File: config.mk
export PLATFORM = asap7
export DESIGN_NAME = branch_predict_resolve
export DESIGN_NICKNAME = d
export VERILOG_FILES = /design/src/rtl/branch_pkg.sv /design/src/rtl/branch_cond_eval.sv /design/src/rtl/branch_predict_resolve.sv
export SDC_FILE = /design/constraint.sdc
export NUM_CORES = 1
export LEC_CHECK = 0
export ABC_AREA = 1
export BUFFER_PORTS_ARGS = -buffer_cell BUFx4_ASAP7_75t_R
export CAP_MARGIN = 40
export CORE_MARGIN = 1.2
export CORE_UTILIZATION = 60
export CORNER = WC
export DETAILED_ROUTE_END_ITERATION = 10
export PLACE_DENSITY = 0.9
export REMOVE_ABC_BUFFERS = 1
export SETUP_SLACK_MARGIN = 40.0
export SYNTH_ARGS = -nofsm -noshare
export SYNTH_HDL_FRONTEND = slang
export SYNTH_SLANG_ARGS = --single-unit
File: constraint.sdc
# times in ps, capacitances in fF
create_clock -name clk -period 800 [get_ports clk]
set_input_delay 40 -clock clk [delete_from_list [all_inputs] [get_ports clk]]
set_output_delay 40 -clock clk [all_outputs]
set_load 0.5 [all_outputs]
File: src/rtl/branch_pkg.sv
// Shared definitions for the branch prediction / resolution unit.
//  - MIPS opcode and REGIMM rt sub-opcode constants for the conditional branches
//  - 2-bit saturating counter encodings and the saturating update helper
//  - FSM state encoding for the BHT sweep-clear controller
package branch_pkg;

    localparam logic [5:0] OP_REGIMM = 6'b000001;
    localparam logic [5:0] OP_BEQ    = 6'b000100;
    localparam logic [5:0] OP_BNE    = 6'b000101;
    localparam logic [5:0] OP_BLEZ   = 6'b000110;
    localparam logic [5:0] OP_BGTZ   = 6'b000111;

    localparam logic [4:0] RT_BLTZ   = 5'b00000;
    localparam logic [4:0] RT_BGEZ   = 5'b00001;
    localparam logic [4:0] RT_BLTZAL = 5'b10000;
    localparam logic [4:0] RT_BGEZAL = 5'b10001;

    typedef logic [1:0] bht_cnt_t;

    localparam bht_cnt_t CNT_SNT = 2'b00;
    localparam bht_cnt_t CNT_WNT = 2'b01;
    localparam bht_cnt_t CNT_WT  = 2'b10;
    localparam bht_cnt_t CNT_ST  = 2'b11;

    typedef enum logic {
        ST_IDLE  = 1'b0,
        ST_CLEAR = 1'b1
    } bht_state_e;

    // Saturating 2-bit counter step: towards ST when taken, towards SNT otherwise.
    function automatic bht_cnt_t cnt_update(input bht_cnt_t cnt, input logic taken);
        bht_cnt_t result;
        result = cnt;
        if (taken) begin
            if (cnt != CNT_ST) result = cnt + 2'b01;
        end else begin
            if (cnt != CNT_SNT) result = cnt - 2'b01;
        end
        return result;
    endfunction

endpackage

File: src/rtl/branch_cond_eval.sv
// Combinational MIPS conditional-branch evaluator.
//  op_code, rt : instruction opcode and REGIMM sub-opcode
//  srca, srcb  : rs / rt operands (signed two's complement)
//  cond        : instruction is a recognised conditional branch
//  taken       : branch condition holds (only ever 1 when cond is 1)
//  link        : bltzal/bgezal, independent of the outcome
module branch_cond_eval
    import branch_pkg::*;
#(
    parameter int XLEN = 32
) (
    input  logic [5:0]      op_code,
    input  logic [4:0]      rt,
    input  logic [XLEN-1:0] srca,
    input  logic [XLEN-1:0] srcb,
    output logic            cond,
    output logic            taken,
    output logic            link
);

    logic a_neg;
    logic a_zero;
    logic a_eq_b;

    // Signed comparisons against zero reduce to the sign bit and a zero test.
    assign a_neg  = srca[XLEN-1];
    assign a_zero = (srca == '0);
    assign a_eq_b = (srca == srcb);

    always_comb begin
        cond  = 1'b0;
        taken = 1'b0;
        link  = 1'b0;
        case (op_code)
            OP_BEQ: begin
                cond  = 1'b1;
                taken = a_eq_b;
            end
            OP_BNE: begin
                cond  = 1'b1;
                taken = !a_eq_b;
            end
            OP_BLEZ: begin
                cond  = 1'b1;
                taken = a_neg || a_zero;
            end
            OP_BGTZ: begin
                cond  = 1'b1;
                taken = !a_neg && !a_zero;
            end
            OP_REGIMM: begin
                case (rt)
                    RT_BLTZ: begin
                        cond  = 1'b1;
                        taken = a_neg;
                    end
                    RT_BGEZ: begin
                        cond  = 1'b1;
                        taken = !a_neg;
                    end
                    RT_BLTZAL: begin
                        cond  = 1'b1;
                        taken = a_neg;
                        link  = 1'b1;
                    end
                    RT_BGEZAL: begin
                        cond  = 1'b1;
                        taken = !a_neg;
                        link  = 1'b1;
                    end
                    default: begin
                        cond  = 1'b0;
                    end
                endcase
            end
            default: begin
                cond = 1'b0;
            end
        endcase
    end

endmodule

File: src/rtl/branch_predict_resolve.sv
// Branch unit: 2-bit saturating-counter BHT predictor plus execute-stage resolver.
//  clk, rst_n          : clock, asynchronous active-low reset
//  pred_pc/pred_taken  : fetch-side lookup (combinational, forced 0 while clearing)
//  res_valid, res_pc, op_code, rt, srca, srcb, res_pred_taken : resolution request
//  is_branch, is_link  : same-cycle resolution results (gated by res_valid)
//  out_valid, out_taken, mispredict : registered resolution results, 1 cycle later
//  bht_clr, busy       : BHT sweep-clear request and in-progress flag
//  branch_cnt, mispred_cnt : saturating statistics counters
module branch_predict_resolve
    import branch_pkg::*;
#(
    parameter int XLEN      = 32,
    parameter int BHT_DEPTH = 64,
    parameter int CNT_W     = 32
) (
    input  logic             clk,
    input  logic             rst_n,
    input  logic [XLEN-1:0]  pred_pc,
    output logic             pred_taken,
    input  logic             res_valid,
    input  logic [XLEN-1:0]  res_pc,
    input  logic [5:0]       op_code,
    input  logic [4:0]       rt,
    input  logic [XLEN-1:0]  srca,
    input  logic [XLEN-1:0]  srcb,
    input  logic             res_pred_taken,
    output logic             is_branch,
    output logic             is_link,
    output logic             out_valid,
    output logic             out_taken,
    output logic             mispredict,
    input  logic             bht_clr,
    output logic             busy,
    output logic [CNT_W-1:0] branch_cnt,
    output logic [CNT_W-1:0] mispred_cnt
);

    localparam int IDX_W = $clog2(BHT_DEPTH);

    bht_cnt_t          bht_reg [BHT_DEPTH];
    bht_state_e        state_reg;
    logic [IDX_W-1:0]  clr_idx_reg;
    logic              busy_reg;
    logic              out_valid_reg;
    logic              out_taken_reg;
    logic              mispredict_reg;
    logic [CNT_W-1:0]  branch_cnt_reg;
    logic [CNT_W-1:0]  mispred_cnt_reg;

    logic [IDX_W-1:0]  pred_idx;
    logic [IDX_W-1:0]  res_idx;
    logic              cond;
    logic              taken;
    logic              link;
    logic              resolved_taken;
    logic              mispred_now;
    logic              train_en;
    logic              clr_start;
    logic              clr_last;

    // Word-aligned PCs: the two low bits carry no information for indexing.
    assign pred_idx = pred_pc[IDX_W+1:2];
    assign res_idx  = res_pc[IDX_W+1:2];

    logic unused_pc_bits;
    assign unused_pc_bits = ^{pred_pc[XLEN-1:IDX_W+2], pred_pc[1:0],
                              res_pc[XLEN-1:IDX_W+2], res_pc[1:0]};

    branch_cond_eval #(
        .XLEN (XLEN)
    ) u_cond_eval (
        .op_code (op_code),
        .rt      (rt),
        .srca    (srca),
        .srcb    (srcb),
        .cond    (cond),
        .taken   (taken),
        .link    (link)
    );

    assign resolved_taken = res_valid && taken;
    assign mispred_now    = res_valid && (resolved_taken != res_pred_taken);
    assign train_en       = res_valid && cond && (state_reg == ST_IDLE);
    assign clr_start      = (state_reg == ST_IDLE) && bht_clr;
    assign clr_last       = (clr_idx_reg == IDX_W'(BHT_DEPTH - 1));

    // Read-before-write: the lookup sees the stored value, never the pending update.
    assign pred_taken = (state_reg == ST_IDLE) && bht_reg[pred_idx][1];
    assign is_branch  = resolved_taken;
    assign is_link    = res_valid && link;

    assign out_valid   = out_valid_reg;
    assign out_taken   = out_taken_reg;
    assign mispredict  = mispredict_reg;
    assign busy        = busy_reg;
    assign branch_cnt  = branch_cnt_reg;
    assign mispred_cnt = mispred_cnt_reg;

    // BHT storage: the sweep and training never write in the same cycle because
    // training is only enabled in IDLE.
    always_ff @(posedge clk or negedge rst_n) begin
        if (!rst_n) begin
            for (int i = 0; i < BHT_DEPTH; i++) begin
                bht_reg[i] <= CNT_WNT;
            end
        end else if (state_reg == ST_CLEAR) begin
            bht_reg[clr_idx_reg] <= CNT_WNT;
        end else if (train_en) begin
            bht_reg[res_idx] <= cnt_update(bht_reg[res_idx], taken);
        end
    end

    // Sweep-clear FSM; a clear request while already clearing is ignored.
    always_ff @(posedge clk or negedge rst_n) begin
        if (!rst_n) begin
            state_reg   <= ST_IDLE;
            clr_idx_reg <= '0;
            busy_reg    <= 1'b0;
        end else begin
            case (state_reg)
                ST_IDLE: begin
                    if (bht_clr) begin
                        state_reg   <= ST_CLEAR;
                        clr_idx_reg <= '0;
                        busy_reg    <= 1'b1;
                    end
                end
                ST_CLEAR: begin
                    clr_idx_reg <= clr_idx_reg + 1'b1;
                    if (clr_last) begin
                        state_reg <= ST_IDLE;
                        busy_reg  <= 1'b0;
                    end
                end
                default: begin
                    state_reg <= ST_IDLE;
                    busy_reg  <= 1'b0;
                end
            endcase
        end
    end

    // Registered resolution results; non-branches report not-taken.
    always_ff @(posedge clk or negedge rst_n) begin
        if (!rst_n) begin
            out_valid_reg  <= 1'b0;
            out_taken_reg  <= 1'b0;
            mispredict_reg <= 1'b0;
        end else begin
            out_valid_reg  <= res_valid;
            out_taken_reg  <= resolved_taken;
            mispredict_reg <= mispred_now;
        end
    end

    // Statistics keep counting during a sweep; only the sweep start zeroes them.
    always_ff @(posedge clk or negedge rst_n) begin
        if (!rst_n) begin
            branch_cnt_reg  <= '0;
            mispred_cnt_reg <= '0;
        end else if (clr_start) begin
            branch_cnt_reg  <= '0;
            mispred_cnt_reg <= '0;
        end else begin
            if (res_valid && cond && !(&branch_cnt_reg)) begin
                branch_cnt_reg <= branch_cnt_reg + CNT_W'(1);
            end
            if (mispred_now && !(&mispred_cnt_reg)) begin
                mispred_cnt_reg <= mispred_cnt_reg + CNT_W'(1);
            end
        end
    end

endmodule

# Yosys cells after proc, flatten, opt, wreduce, memory -nomap -nowiden
# Index checks and enable logic that the tools add are counted.
dict set report totals {
  regBits 203
  inputBits 144
  output_inout_bits 71
}
dict set report classes {
  add_sub_neg 5
  order_cmp 5
  eq_ne 14
  n_mux 36
  bitwise_logic 7
  reduce_logical 32
}
# operator count
set ops {}
lappend ops {{$mux 128} 2}
lappend ops {{$bwmux 128} 1}
lappend ops {{$mux 32} 4}
lappend ops {{$add 32x1->32 const B} 2}
lappend ops {{$and 64x64->64} 1}
lappend ops {{$not 64->64} 1}
lappend ops {{$or 64x64->64} 1}
lappend ops {{$reduce_and 32->1} 2}
lappend ops {{$eq 32x32->1} 1}
lappend ops {{$logic_not 32->1} 1}
lappend ops {{$bmux 2 s6} 2}
lappend ops {{$demux 2 s6} 2}
lappend ops {{$eq 6x3->1 const B} 4}
lappend ops {{$mux 2} 11}
lappend ops {{$ge 7x7->1 const B} 3}
lappend ops {{$not 6->7} 3}
lappend ops {{$lt 7x1->1 const B} 2}
lappend ops {{$logic_and 1x1->1} 12}
lappend ops {{$pmux 6 s2} 1}
lappend ops {{$eq 5x5->1 const B} 2}
lappend ops {{$pmux 1 s2} 4}
lappend ops {{$reduce_bool 2->1} 4}
lappend ops {{$reduce_or 4->1} 2}
lappend ops {{$mux 1} 7}
lappend ops {{other kinds (17)} 24}

# Longest topological paths before layout
# Gate-level depths: netlist of the first run.
dict set report logic_depth {
  ltp_word 12
  depth_mapped 15
}

# By module
# A second synthesis of the first run with hierarchy kept.
dict set report hier_totals {
  cells_unflattened 1827
  hier_area_um2 231.020
}
# mod instances cells_per_inst area_per_inst_um2 seq_area_each_um2
set by_module_without_submodules {}
lappend by_module_without_submodules {branch_predict_resolve 1 1694 216.163 76.953}
lappend by_module_without_submodules {branch_cond_eval 1 133 14.857 0.000}

# Worst setup path before layout of the first run
# OpenSTA, ideal clock, no wires.
dict set report synth_timing {
  kind {register to register}
  from {register mispred_cnt_reg[0], in the netlist mispred_cnt[0]}
  to {register mispred_cnt_reg[4], in the netlist mispred_cnt[4]}
  arrival_time_ps 506.2
  setup_slack_ps 257.4
  path_stages_with_launch 14
  path_cell_list {DFFASRHQNx1 -> NOR2x2 -> AND3x4 -> NAND2x2 -> NOR2x2 -> AND3x4 -> NAND2x2 -> NOR2x1 -> BUFx6f -> NAND2x2 -> NAND3x2 -> BUFx6f -> NAND3x1 -> NAND2x1}
}
dict set report synth_between {
  elab_chain_len 4
}
# item line_no
set synth_lines {}
lappend synth_lines {{from (decl)} branch_predict_resolve.sv:48} ;# logic [CNT_W-1:0] mispred_cnt_reg;
lappend synth_lines {{from (signal assigned)} branch_predict_resolve.sv:169} ;# mispred_cnt_reg <= mispred_cnt_reg + CNT_W'(1);
lappend synth_lines {{branches (longest 4 deep; another with $add 32x1->32)} -}
# Parallel ways; which one is timed is not known. The select of a mux whose other input is x is not followed.
# A chain may end at the register's enable or synchronous reset.

# Worst setup path after layout of the first run
dict set report layout_timing {
  from {register mispred_cnt_reg[0], in the netlist mispred_cnt[0]}
  to {register mispred_cnt_reg[26], in the netlist mispred_cnt[26]}
}
# The elaborated chain is that of the path after synthesis.

==> results.yml, run 1 <==
cts:
  clk_latency_ps: 148
  hold_buffers: 12
  cts_buffer_depth: 3
  cts_setup_buffers: 0
  root_buffer: "BUFx4"
  h-tree-depth: 1
  clock_sinks: 203
  cts_tree: "built"
  path_clk_slew_ps: 24
  cts_buffers: 26
setup_path:
  critPathMaxFanout: 18
  critPathLaunchType: "flip-flop"
  crit_type: "reg -> reg"
  endpoint_kind: "flip-flop"
  cp.arrival_ps: 779
  cp.required_ps: 910
pwr:
  pwr_density_cell_nw_per_um2: 3620
  ir_drop_mv: 1.43
  total_power_mw: 0.944
  static-leakage-power_nw: 2790
logic_synthesis:
  synthesis.area_um2: 231
  synth.distinct_cells: 44
  avgSynthCellArea_um2: 0.126
  synth_seq_area_share: 0.333
  synth_ff_type: "DFFASRHQNx1"
  ys_ff_latch: 203
  yosysWarnings: 1
  synthCells: 1841
  async_flop_share: 1.00
global_route:
  grt_start_max_net_pins: 67
  grt_pass1_vias: 16417
  gr-usage-all-layers: 0.131
  grt_pass1_wl_um: 8330
  grt-ovfl-total: 0
routing:
  first_iter_violations: 338
  wl_m2_um: 1590
  routed_via_density: 7.46
  drt-pass1-iter-count: 4
  ant_nets: 0
  routed_wl_um: 5340
  drc: 0
  wl_per_cell_um: 2.27
  num_vias: 17549
  wl_m3_um: 2660
  routed.top_layer: "M5"
  routed-wl-m4_um: 929
timing:
  finalClockSkew_ps: 15.4
  layout_setup_ws_ps: 131
  tightest_slew_ps: 277
  fin_crit_sh: 0.836
  fin_crit_ps: 669
  fin_hold_ws_ps: 5.97
  rsz0062_at_grt: "no"
  slew_viol_final: 0
  relSlewSlack: 0.135
  hold_violations: 0
  max_freq_mhz: 1500
  finalSetupViolations: 0
placement:
  post-place-cells: 2293
  place_congestion: 0.597
  io_buffers: 162
  dp_hpwl_um: 3970
  dp_slack_ps: 112
min_path:
  hp-class: "in -> reg"
run:
  drv_cap: 0
die:
  core_area_um2: 380
  die_x_um: 22.0
  std_cell_rows: 72
  start_util: 0.608
  ios: 215
  die_h_um: 22.0
  dieArea_um2: 485
run_status:
  status: "completed"
cells_and_area:
  diodes: 0
  areaGrowthSynthToFinish_pct: 12.7
  largest_reg_flops: 128
  fin_util: 0.685
  layout_commonest_cell: "INVx1"
  drive_above_1_share: 0.198
  instances_no_fill: 2351
  finalNetCount: 2334
  fillers: 1871
  final_cell_mix: "INVx1, NAND2x1, DFFASRHQNx1, TIEHIx1, NOR2x1"
## metrics by stage
step                TNS (ps)  cell area [um^2]
global route               0               260
detailed placement         0               253
finish                     0               260
CTS                        0               260
global placement           0               253
floorplan             -14983               229
## metal layers
layer,vias up,track usage
M4,170,0.0444
M3,1552,0.276
M1,6436,-
M6,0,0
M7,-,0
M5,0,0.0236
M2,9391,0.296
## layout make-up
| type | instances | area [um^2] | area share |
|---|---|---|---|
| clock buffer | 41 | 6.34 | 0.0244 |
| clock inverter | 4 | 0.292 | 0.00112 |
| inverter | 293 | 13.2 | 0.0505 |
| multi-input combinational | 1262 | 130 | 0.501 |
| sequential | 203 | 77.0 | 0.296 |
| tap | 144 | 4.20 | 0.0161 |
| tie | 203 | 8.88 | 0.0341 |
| timing repair buffer | 201 | 20.2 | 0.0775 |
## path summary, 6_finish.rpt
kind | cells after the start | slack (ps) | from | to
setup / recovery | 12 | 131 | mispred_cnt[0] | mispred_cnt[26]
hold / removal | 5 | 6 | res_pc[6] | bht_reg[70]
setup reg to reg | 12 | 131 | mispred_cnt[0] | mispred_cnt[26]
hold reg to reg | 1 | 87 | mispred_cnt[31] | mispred_cnt[31]
max in group asynchronous | 5 | 633 | rst_n | bht_reg[104]
min in group asynchronous | 5 | 7 | rst_n | bht_reg[101]
## synthesized netlist by cell type (6+ instances only)
cell type | count | area (um^2)
OA21x2 | 29 | 2.96
NOR2x1 | 197 | 17.2
BUFx3 | 9 | 0.787
BUFx2 | 39 | 2.84
NOR3x1 | 26 | 4.17
XOR2x2 | 41 | 6.58
INVx2 | 13 | 0.758
AOI21x1 | 105 | 12.2
AND4x1 | 19 | 1.94
OR3x1 | 61 | 5.34
INVx1 | 278 | 12.2
NAND2x1 | 228 | 19.9
AND3x1 | 126 | 11.0
AO21x1 | 115 | 10.1
OAI21x1 | 122 | 14.2
DFFASRHQNx1 | 203 | 77.0
BUFx6f | 14 | 2.04
NAND3x1 | 58 | 9.30
OA211x2 | 6 | 0.700
BUFx12f | 18 | 4.72
AND2x2 | 67 | 5.86
OR4x1 | 14 | 1.43
## cells by family (layout without fill, tap and decap cells)
logic type / after synthesis / in the layout / synth area share
adders and majority gates: 2 / 2 / 0.00114
AOI/OAI and AO/OA: 395 / 395 / 0.185
DFF: 203 / 203 / 0.333
buffers and inverters: 375 / 539 / 0.103
and+or+nand+nor: 819 / 819 / 0.346
other: 1 / 203 / 0.000189
xor gates and xnor gates: 46 / 46 / 0.0319
## where the power goes
| part | internal [mW] | leakage (nW) | switching (mW) |
|---|---|---|---|
| clock network | 0.118 | 120 | 0.0873 |
| registers | 0.283 | 471 | 0.0475 |
| logic | 0.174 | 2200 | 0.231 |
| total | 0.575 | 2790 | 0.365 |
## worst max-delay path: stages (launching register included)
cell and delay, ps:
DFFASRHQNx1 119, NOR2x2 41, AND3x4 51, NAND2x2 30, NOR2x2 34, AND3x4 50
NAND2x2 21, NOR2x1 31, AND2x2 49, NOR3x2 78, BUFx6f 71, OAI21x1 23
NAND2x1 29
Power figures use the tool's default switching activity.
==> run 2: changes to the inputs <==
==> constraint.sdc (replaced) <==
# times in ps, capacitances in fF
create_clock -name clk -period 630 [get_ports clk]
set_input_delay 31.5 -clock clk [delete_from_list [all_inputs] [get_ports clk]]
set_output_delay 31.5 -clock clk [all_outputs]
set_load 0.5 [all_outputs]
==> results.yml, run 2 (synthesis results as in run 1) <==
run_status:
  status: "completed"
cts:
  path_clk_slew_ps: 24
  clock_sinks: 203
  h-tree-depth: 1
  cts_tree: "built"
  cts_buffer_depth: 3
  root_buffer: "BUFx4"
  cts_buffers: 26
  clk_latency_ps: 152
setup_path:
  cp.arrival_ps: 696
  critPathMaxFanout: 12
  endpoint_kind: "flip-flop"
  cp.required_ps: 741
  critPathLaunchType: "flip-flop"
  worstRegToRegCells: 11
  crit_type: "reg -> reg"
cells_and_area:
  final_cell_mix: "INVx1, NAND2x1, DFFASRHQNx1, TIEHIx1, NOR2x1"
  areaGrowthSynthToFinish_pct: 14.0
  drive_above_1_share: 0.210
  largest_reg_flops: 128
  finalNetCount: 2366
  layout_commonest_cell: "INVx1"
  diodes: 0
  fillers: 1805
routing:
  wl_m2_um: 1630
  routed_wl_um: 5490
  routed-wl-m4_um: 923
  routed_via_density: 7.48
  first_iter_violations: 399
  wl_m3_um: 2770
  wl_per_cell_um: 2.30
  ant_nets: 0
  drt-pass1-iter-count: 4
  drc: 0
  num_vias: 17823
die:
  core_area_um2: 380
  die_h_um: 22.0
  dieArea_um2: 485
  ios: 215
  die_x_um: 22.0
  start_util: 0.608
  std_cell_rows: 72
global_route:
  gr-usage-all-layers: 0.134
  grt-ovfl-total: 0
  grt_start_max_net_pins: 68
  grt_pass1_wl_um: 8480
  grt_pass1_vias: 16309
min_path:
  hold_path_depth: 4
  hp-class: "in -> reg"
pwr:
  total_power_mw: 1.21
  static-leakage-power_nw: 2860
  pwr_density_cell_nw_per_um2: 4590
  ir_drop_mv: 1.68
timing:
  fin_crit_sh: 0.929
  fin_crit_ps: 585
  hold_violations: 0
  finalClockSkew_ps: 16.3
  finalSetupViolations: 0
  max_freq_mhz: 1710
  rsz0062_at_grt: "yes"
  relSlewSlack: 0.224
  slew_viol_final: 0
  fin_hold_ws_ps: 14.0
  tightest_slew_ps: 248
placement:
  place_congestion: 0.601
  dp_hpwl_um: 4060
  io_buffers: 162
run:
  drv_cap: 0
-- run 2: cell count changes in the layout (fill, tap and decap cells not counted), sizes merged --
cell / delta
INV: -4
BUF: +35
-- run 2: critical path, stage by stage (launching register included) --
cell,delay (ps)
DFFASRHQNx1,108
NOR2x1,36
AND3x1,53
NAND2x1,34
NOR2x2,35
AND3x4,51
AND3x1,51
AOI21x1,39
BUFx6f,37
NOR2x2,49
NAND2x1,33
OAI21x1,17
-- run 2: final cells by class --
cell class	count	area [um^2]	share of cell area
Inverter	293	13.2	0.0499
Tie cell	203	8.88	0.0337
Tap cell	144	4.20	0.0159
Timing Repair Buffer	233	23.2	0.0882
Multi-Input combinational cell	1262	130	0.495
Sequential cell	203	77.0	0.292
Clock buffer	44	6.69	0.0254
-- run 2: path summary, 6_finish.rpt --
path	startpoint	end	slack, ps
worst max-delay path	branch_cnt[0]	branch_cnt[27]	45
worst min-delay path	res_valid	out_valid	14
worst max register to register	branch_cnt[0]	branch_cnt[27]	45
worst min register to register	mispred_cnt[31]	mispred_cnt[31]	86
max in group asynchronous	rst_n	bht_reg[8]	425
min in group asynchronous	rst_n	bht_reg[117]	22
-- run 2: repair_timing --
item,4_1_cts,5_1_grt
hold buffers,19,2
endpoints found under the setup margin,29,47
gates cloned,0,0
setup buffers,2,11
hold endpoints to repair,95,2
pin swaps,0,3
-- run 2: power by group --
group / switching, mW / internal (mW)
sequential: 0.0605 / 0.360
clock: 0.109 / 0.155
combinational: 0.297 / 0.227
total: 0.466 / 0.742
-- run 2: layer usage --
metal / up-vias / track usage
M7: - / 0
M6: 0 / 0
M5: 2 / 0.0234
M4: 175 / 0.0433
M3: 1593 / 0.282
M2: 9555 / 0.304
M1: 6498 / -
-- run 2: stage by stage --
stage                      util  setup slack (ps)  area, um^2  cells  setup TNS (ps)
after detailed placement  0.668              25.2         254   2304               0
after global placement    0.668              37.5         254   2304               0
after CTS                 0.690              39.9         262   2369               0
after global routing      0.694              29.8         264   2382               0
final                     0.694              45.0         264   2382               0
after floorplan               -              -470         229   1961          -26785
==> run 3: changes to the inputs <==
--- a/config.mk
+++ b/config.mk
@@ -8,8 +8,10 @@
 export ABC_AREA = 1
 export BUFFER_PORTS_ARGS = -buffer_cell BUFx4_ASAP7_75t_R
 export CAP_MARGIN = 40
+export CELL_PAD_IN_SITES_DETAIL_PLACEMENT = 1
+export CELL_PAD_IN_SITES_GLOBAL_PLACEMENT = 1
 export CORE_MARGIN = 1.2
-export CORE_UTILIZATION = 60
+export CORE_UTILIZATION = 47
 export CORNER = WC
 export DETAILED_ROUTE_END_ITERATION = 10
 export PLACE_DENSITY = 0.9
==> results.yml, run 3 (synthesis results as in run 1) <==
cts:
  root_buffer: "BUFx8"
  h-tree-depth: 1
  cts_tree: "built"
  clock_sinks: 203
  clk_latency_ps: 119
  path_clk_slew_ps: 21
  cts_buffer_depth: 3
  cts_buffers: 15
pwr:
  ir_drop_mv: 2.49
  static-leakage-power_nw: 2860
  pwr_density_cell_nw_per_um2: 4610
routing:
  first_iter_violations: 304
  wl_m3_um: 3100
  drt-pass1-iter-count: 5
  num_vias: 17711
  routed_wl_um: 6150
  wl_per_cell_um: 2.59
  wl_m2_um: 2060
  routed-wl-m4_um: 816
  ant_nets: 0
  drc: 0
  routed_via_density: 7.46
die:
  core_area_um2: 483
  die_h_um: 24.6
  dieArea_um2: 604
  die_x_um: 24.6
  start_util: 0.478
  std_cell_rows: 81
  ios: 215
min_path:
  hp-class: "in -> async"
timing:
  finalSetupViolations: 0
  hold_violations: 3
  finalClockSkew_ps: 12.2
  rsz0062_at_grt: "no"
  fin_crit_ps: 569
  fin_crit_sh: 0.903
  fin_hold_ws_ps: -3.86
  tightest_slew_ps: 257
  relSlewSlack: 0.198
  slew_viol_final: 0
  tns_ps: 0
  max_freq_mhz: 1760
cells_and_area:
  finalNetCount: 2348
  largest_reg_flops: 128
  layout_commonest_cell: "INVx1"
  areaGrowthSynthToFinish_pct: 13.6
  drive_above_1_share: 0.200
  diodes: 0
  fin_area_um2: 263
  fillers: 3464
  final_cell_mix: "INVx1, NAND2x1, DFFASRHQNx1, TIEHIx1, NOR2x1"
global_route:
  grt-ovfl-total: 0
  grt_start_max_net_pins: 57
  grt_pass1_vias: 16814
  gr-usage-all-layers: 0.117
  grt_pass1_wl_um: 9220
placement:
  io_buffers: 162
  place_area_um2: 255
  place_congestion: 0.612
  dp_hpwl_um: 4530
run:
  drv_cap: 0
setup_path:
  crit_type: "reg -> reg"
  endpoint_kind: "flip-flop"
  cp.required_ps: 713
  critPathLaunchType: "flip-flop"
  worstRegToRegCells: 11
  cp.arrival_ps: 652
  critPathMaxFanout: 7
run_status:
  violations: "negative hold slack"
  status: "finished with violations"
-- run 3: cell count changes in the layout (fill, tap and decap cells not counted), moves of 2 or more --
cell     before  now
BUFx4       164  161
BUFx16f       0   12
BUFx5         7    2
BUFx2        53   41
BUFx10        2    4
BUFx3         7   10
BUFx8        33    8
-- run 3: area by class of cell --
| class | instances | area (um^2) | area share |
|---|---|---|---|
| clock buffer | 22 | 5.55 | 0.0212 |
| clock inverter | 2 | 0.175 | 0.000666 |
| inverter | 293 | 13.2 | 0.0501 |
| multi-input combinational | 1262 | 130 | 0.497 |
| sequential | 203 | 77.0 | 0.293 |
| tap | 162 | 4.72 | 0.0180 |
| tie | 203 | 8.88 | 0.0338 |
| timing repair buffer | 226 | 22.6 | 0.0861 |
-- run 3: worst paths after layout --
kind                       slack, ps             end      startpoint
min                               -4    bht_reg[101]           rst_n
min in group clk                  12      mispredict  res_pred_taken
max reg2reg                       61  branch_cnt[18]   branch_cnt[0]
min reg2reg                       87  branch_cnt[20]  branch_cnt[20]
max in group asynchronous        486     bht_reg[44]           rst_n
max                               61  branch_cnt[18]   branch_cnt[0]
-- run 3: where the power goes --
group	internal, mW	leakage, nW	switching [mW]	total, mW
registers	0.360	471	0.0597	0.420
clock network	0.144	120	0.112	0.256
logic	0.227	2270	0.305	0.534
total	0.731	2860	0.476	1.21
-- run 3: through the flow --
stage	setup slack [ps]	instances	utilization	hold slack, ps	power, mW
detailed placement	12.5	2328	0.527	51.9	0.945
floorplan	-470	1961	-	-11.3	0.789
global route	43.7	2373	0.544	0.761	1.25
CTS	42.9	2363	0.541	1.20	1.20
global placement	24.6	2328	0.527	47.8	0.932
finish	61.1	2373	0.544	-3.86	1.21
-- run 3: layer usage --
metal  global-route usage  vias up  part of all wire
M6                      0        0                 0
M5                 0.0204        0             0.028
M7                      0        -                 0
M3                  0.248     1300              0.50
M4                 0.0333      128              0.13
M2                  0.267     9830              0.33
M1                      -     6453                 -
-- run 3: critical path: stages (launching register included) --
cell,delay [ps]
DFFASRHQNx1,104
NOR2x1,35
AND3x2,55
NAND2x1,31
NOR2x2,26
AND3x4,47
AND3x1,49
AOI21x1,49
BUFx3,50
NAND2x1,25
XOR2x2,47
NOR2x1,16
-- run 3: what timing repair did --
action	in CTS	in global routing
setup endpoints to repair	47	60
setup buffers	3	10
pin swaps	1	4
hold buffers	8	0
endpoints found under the hold margin	63	0
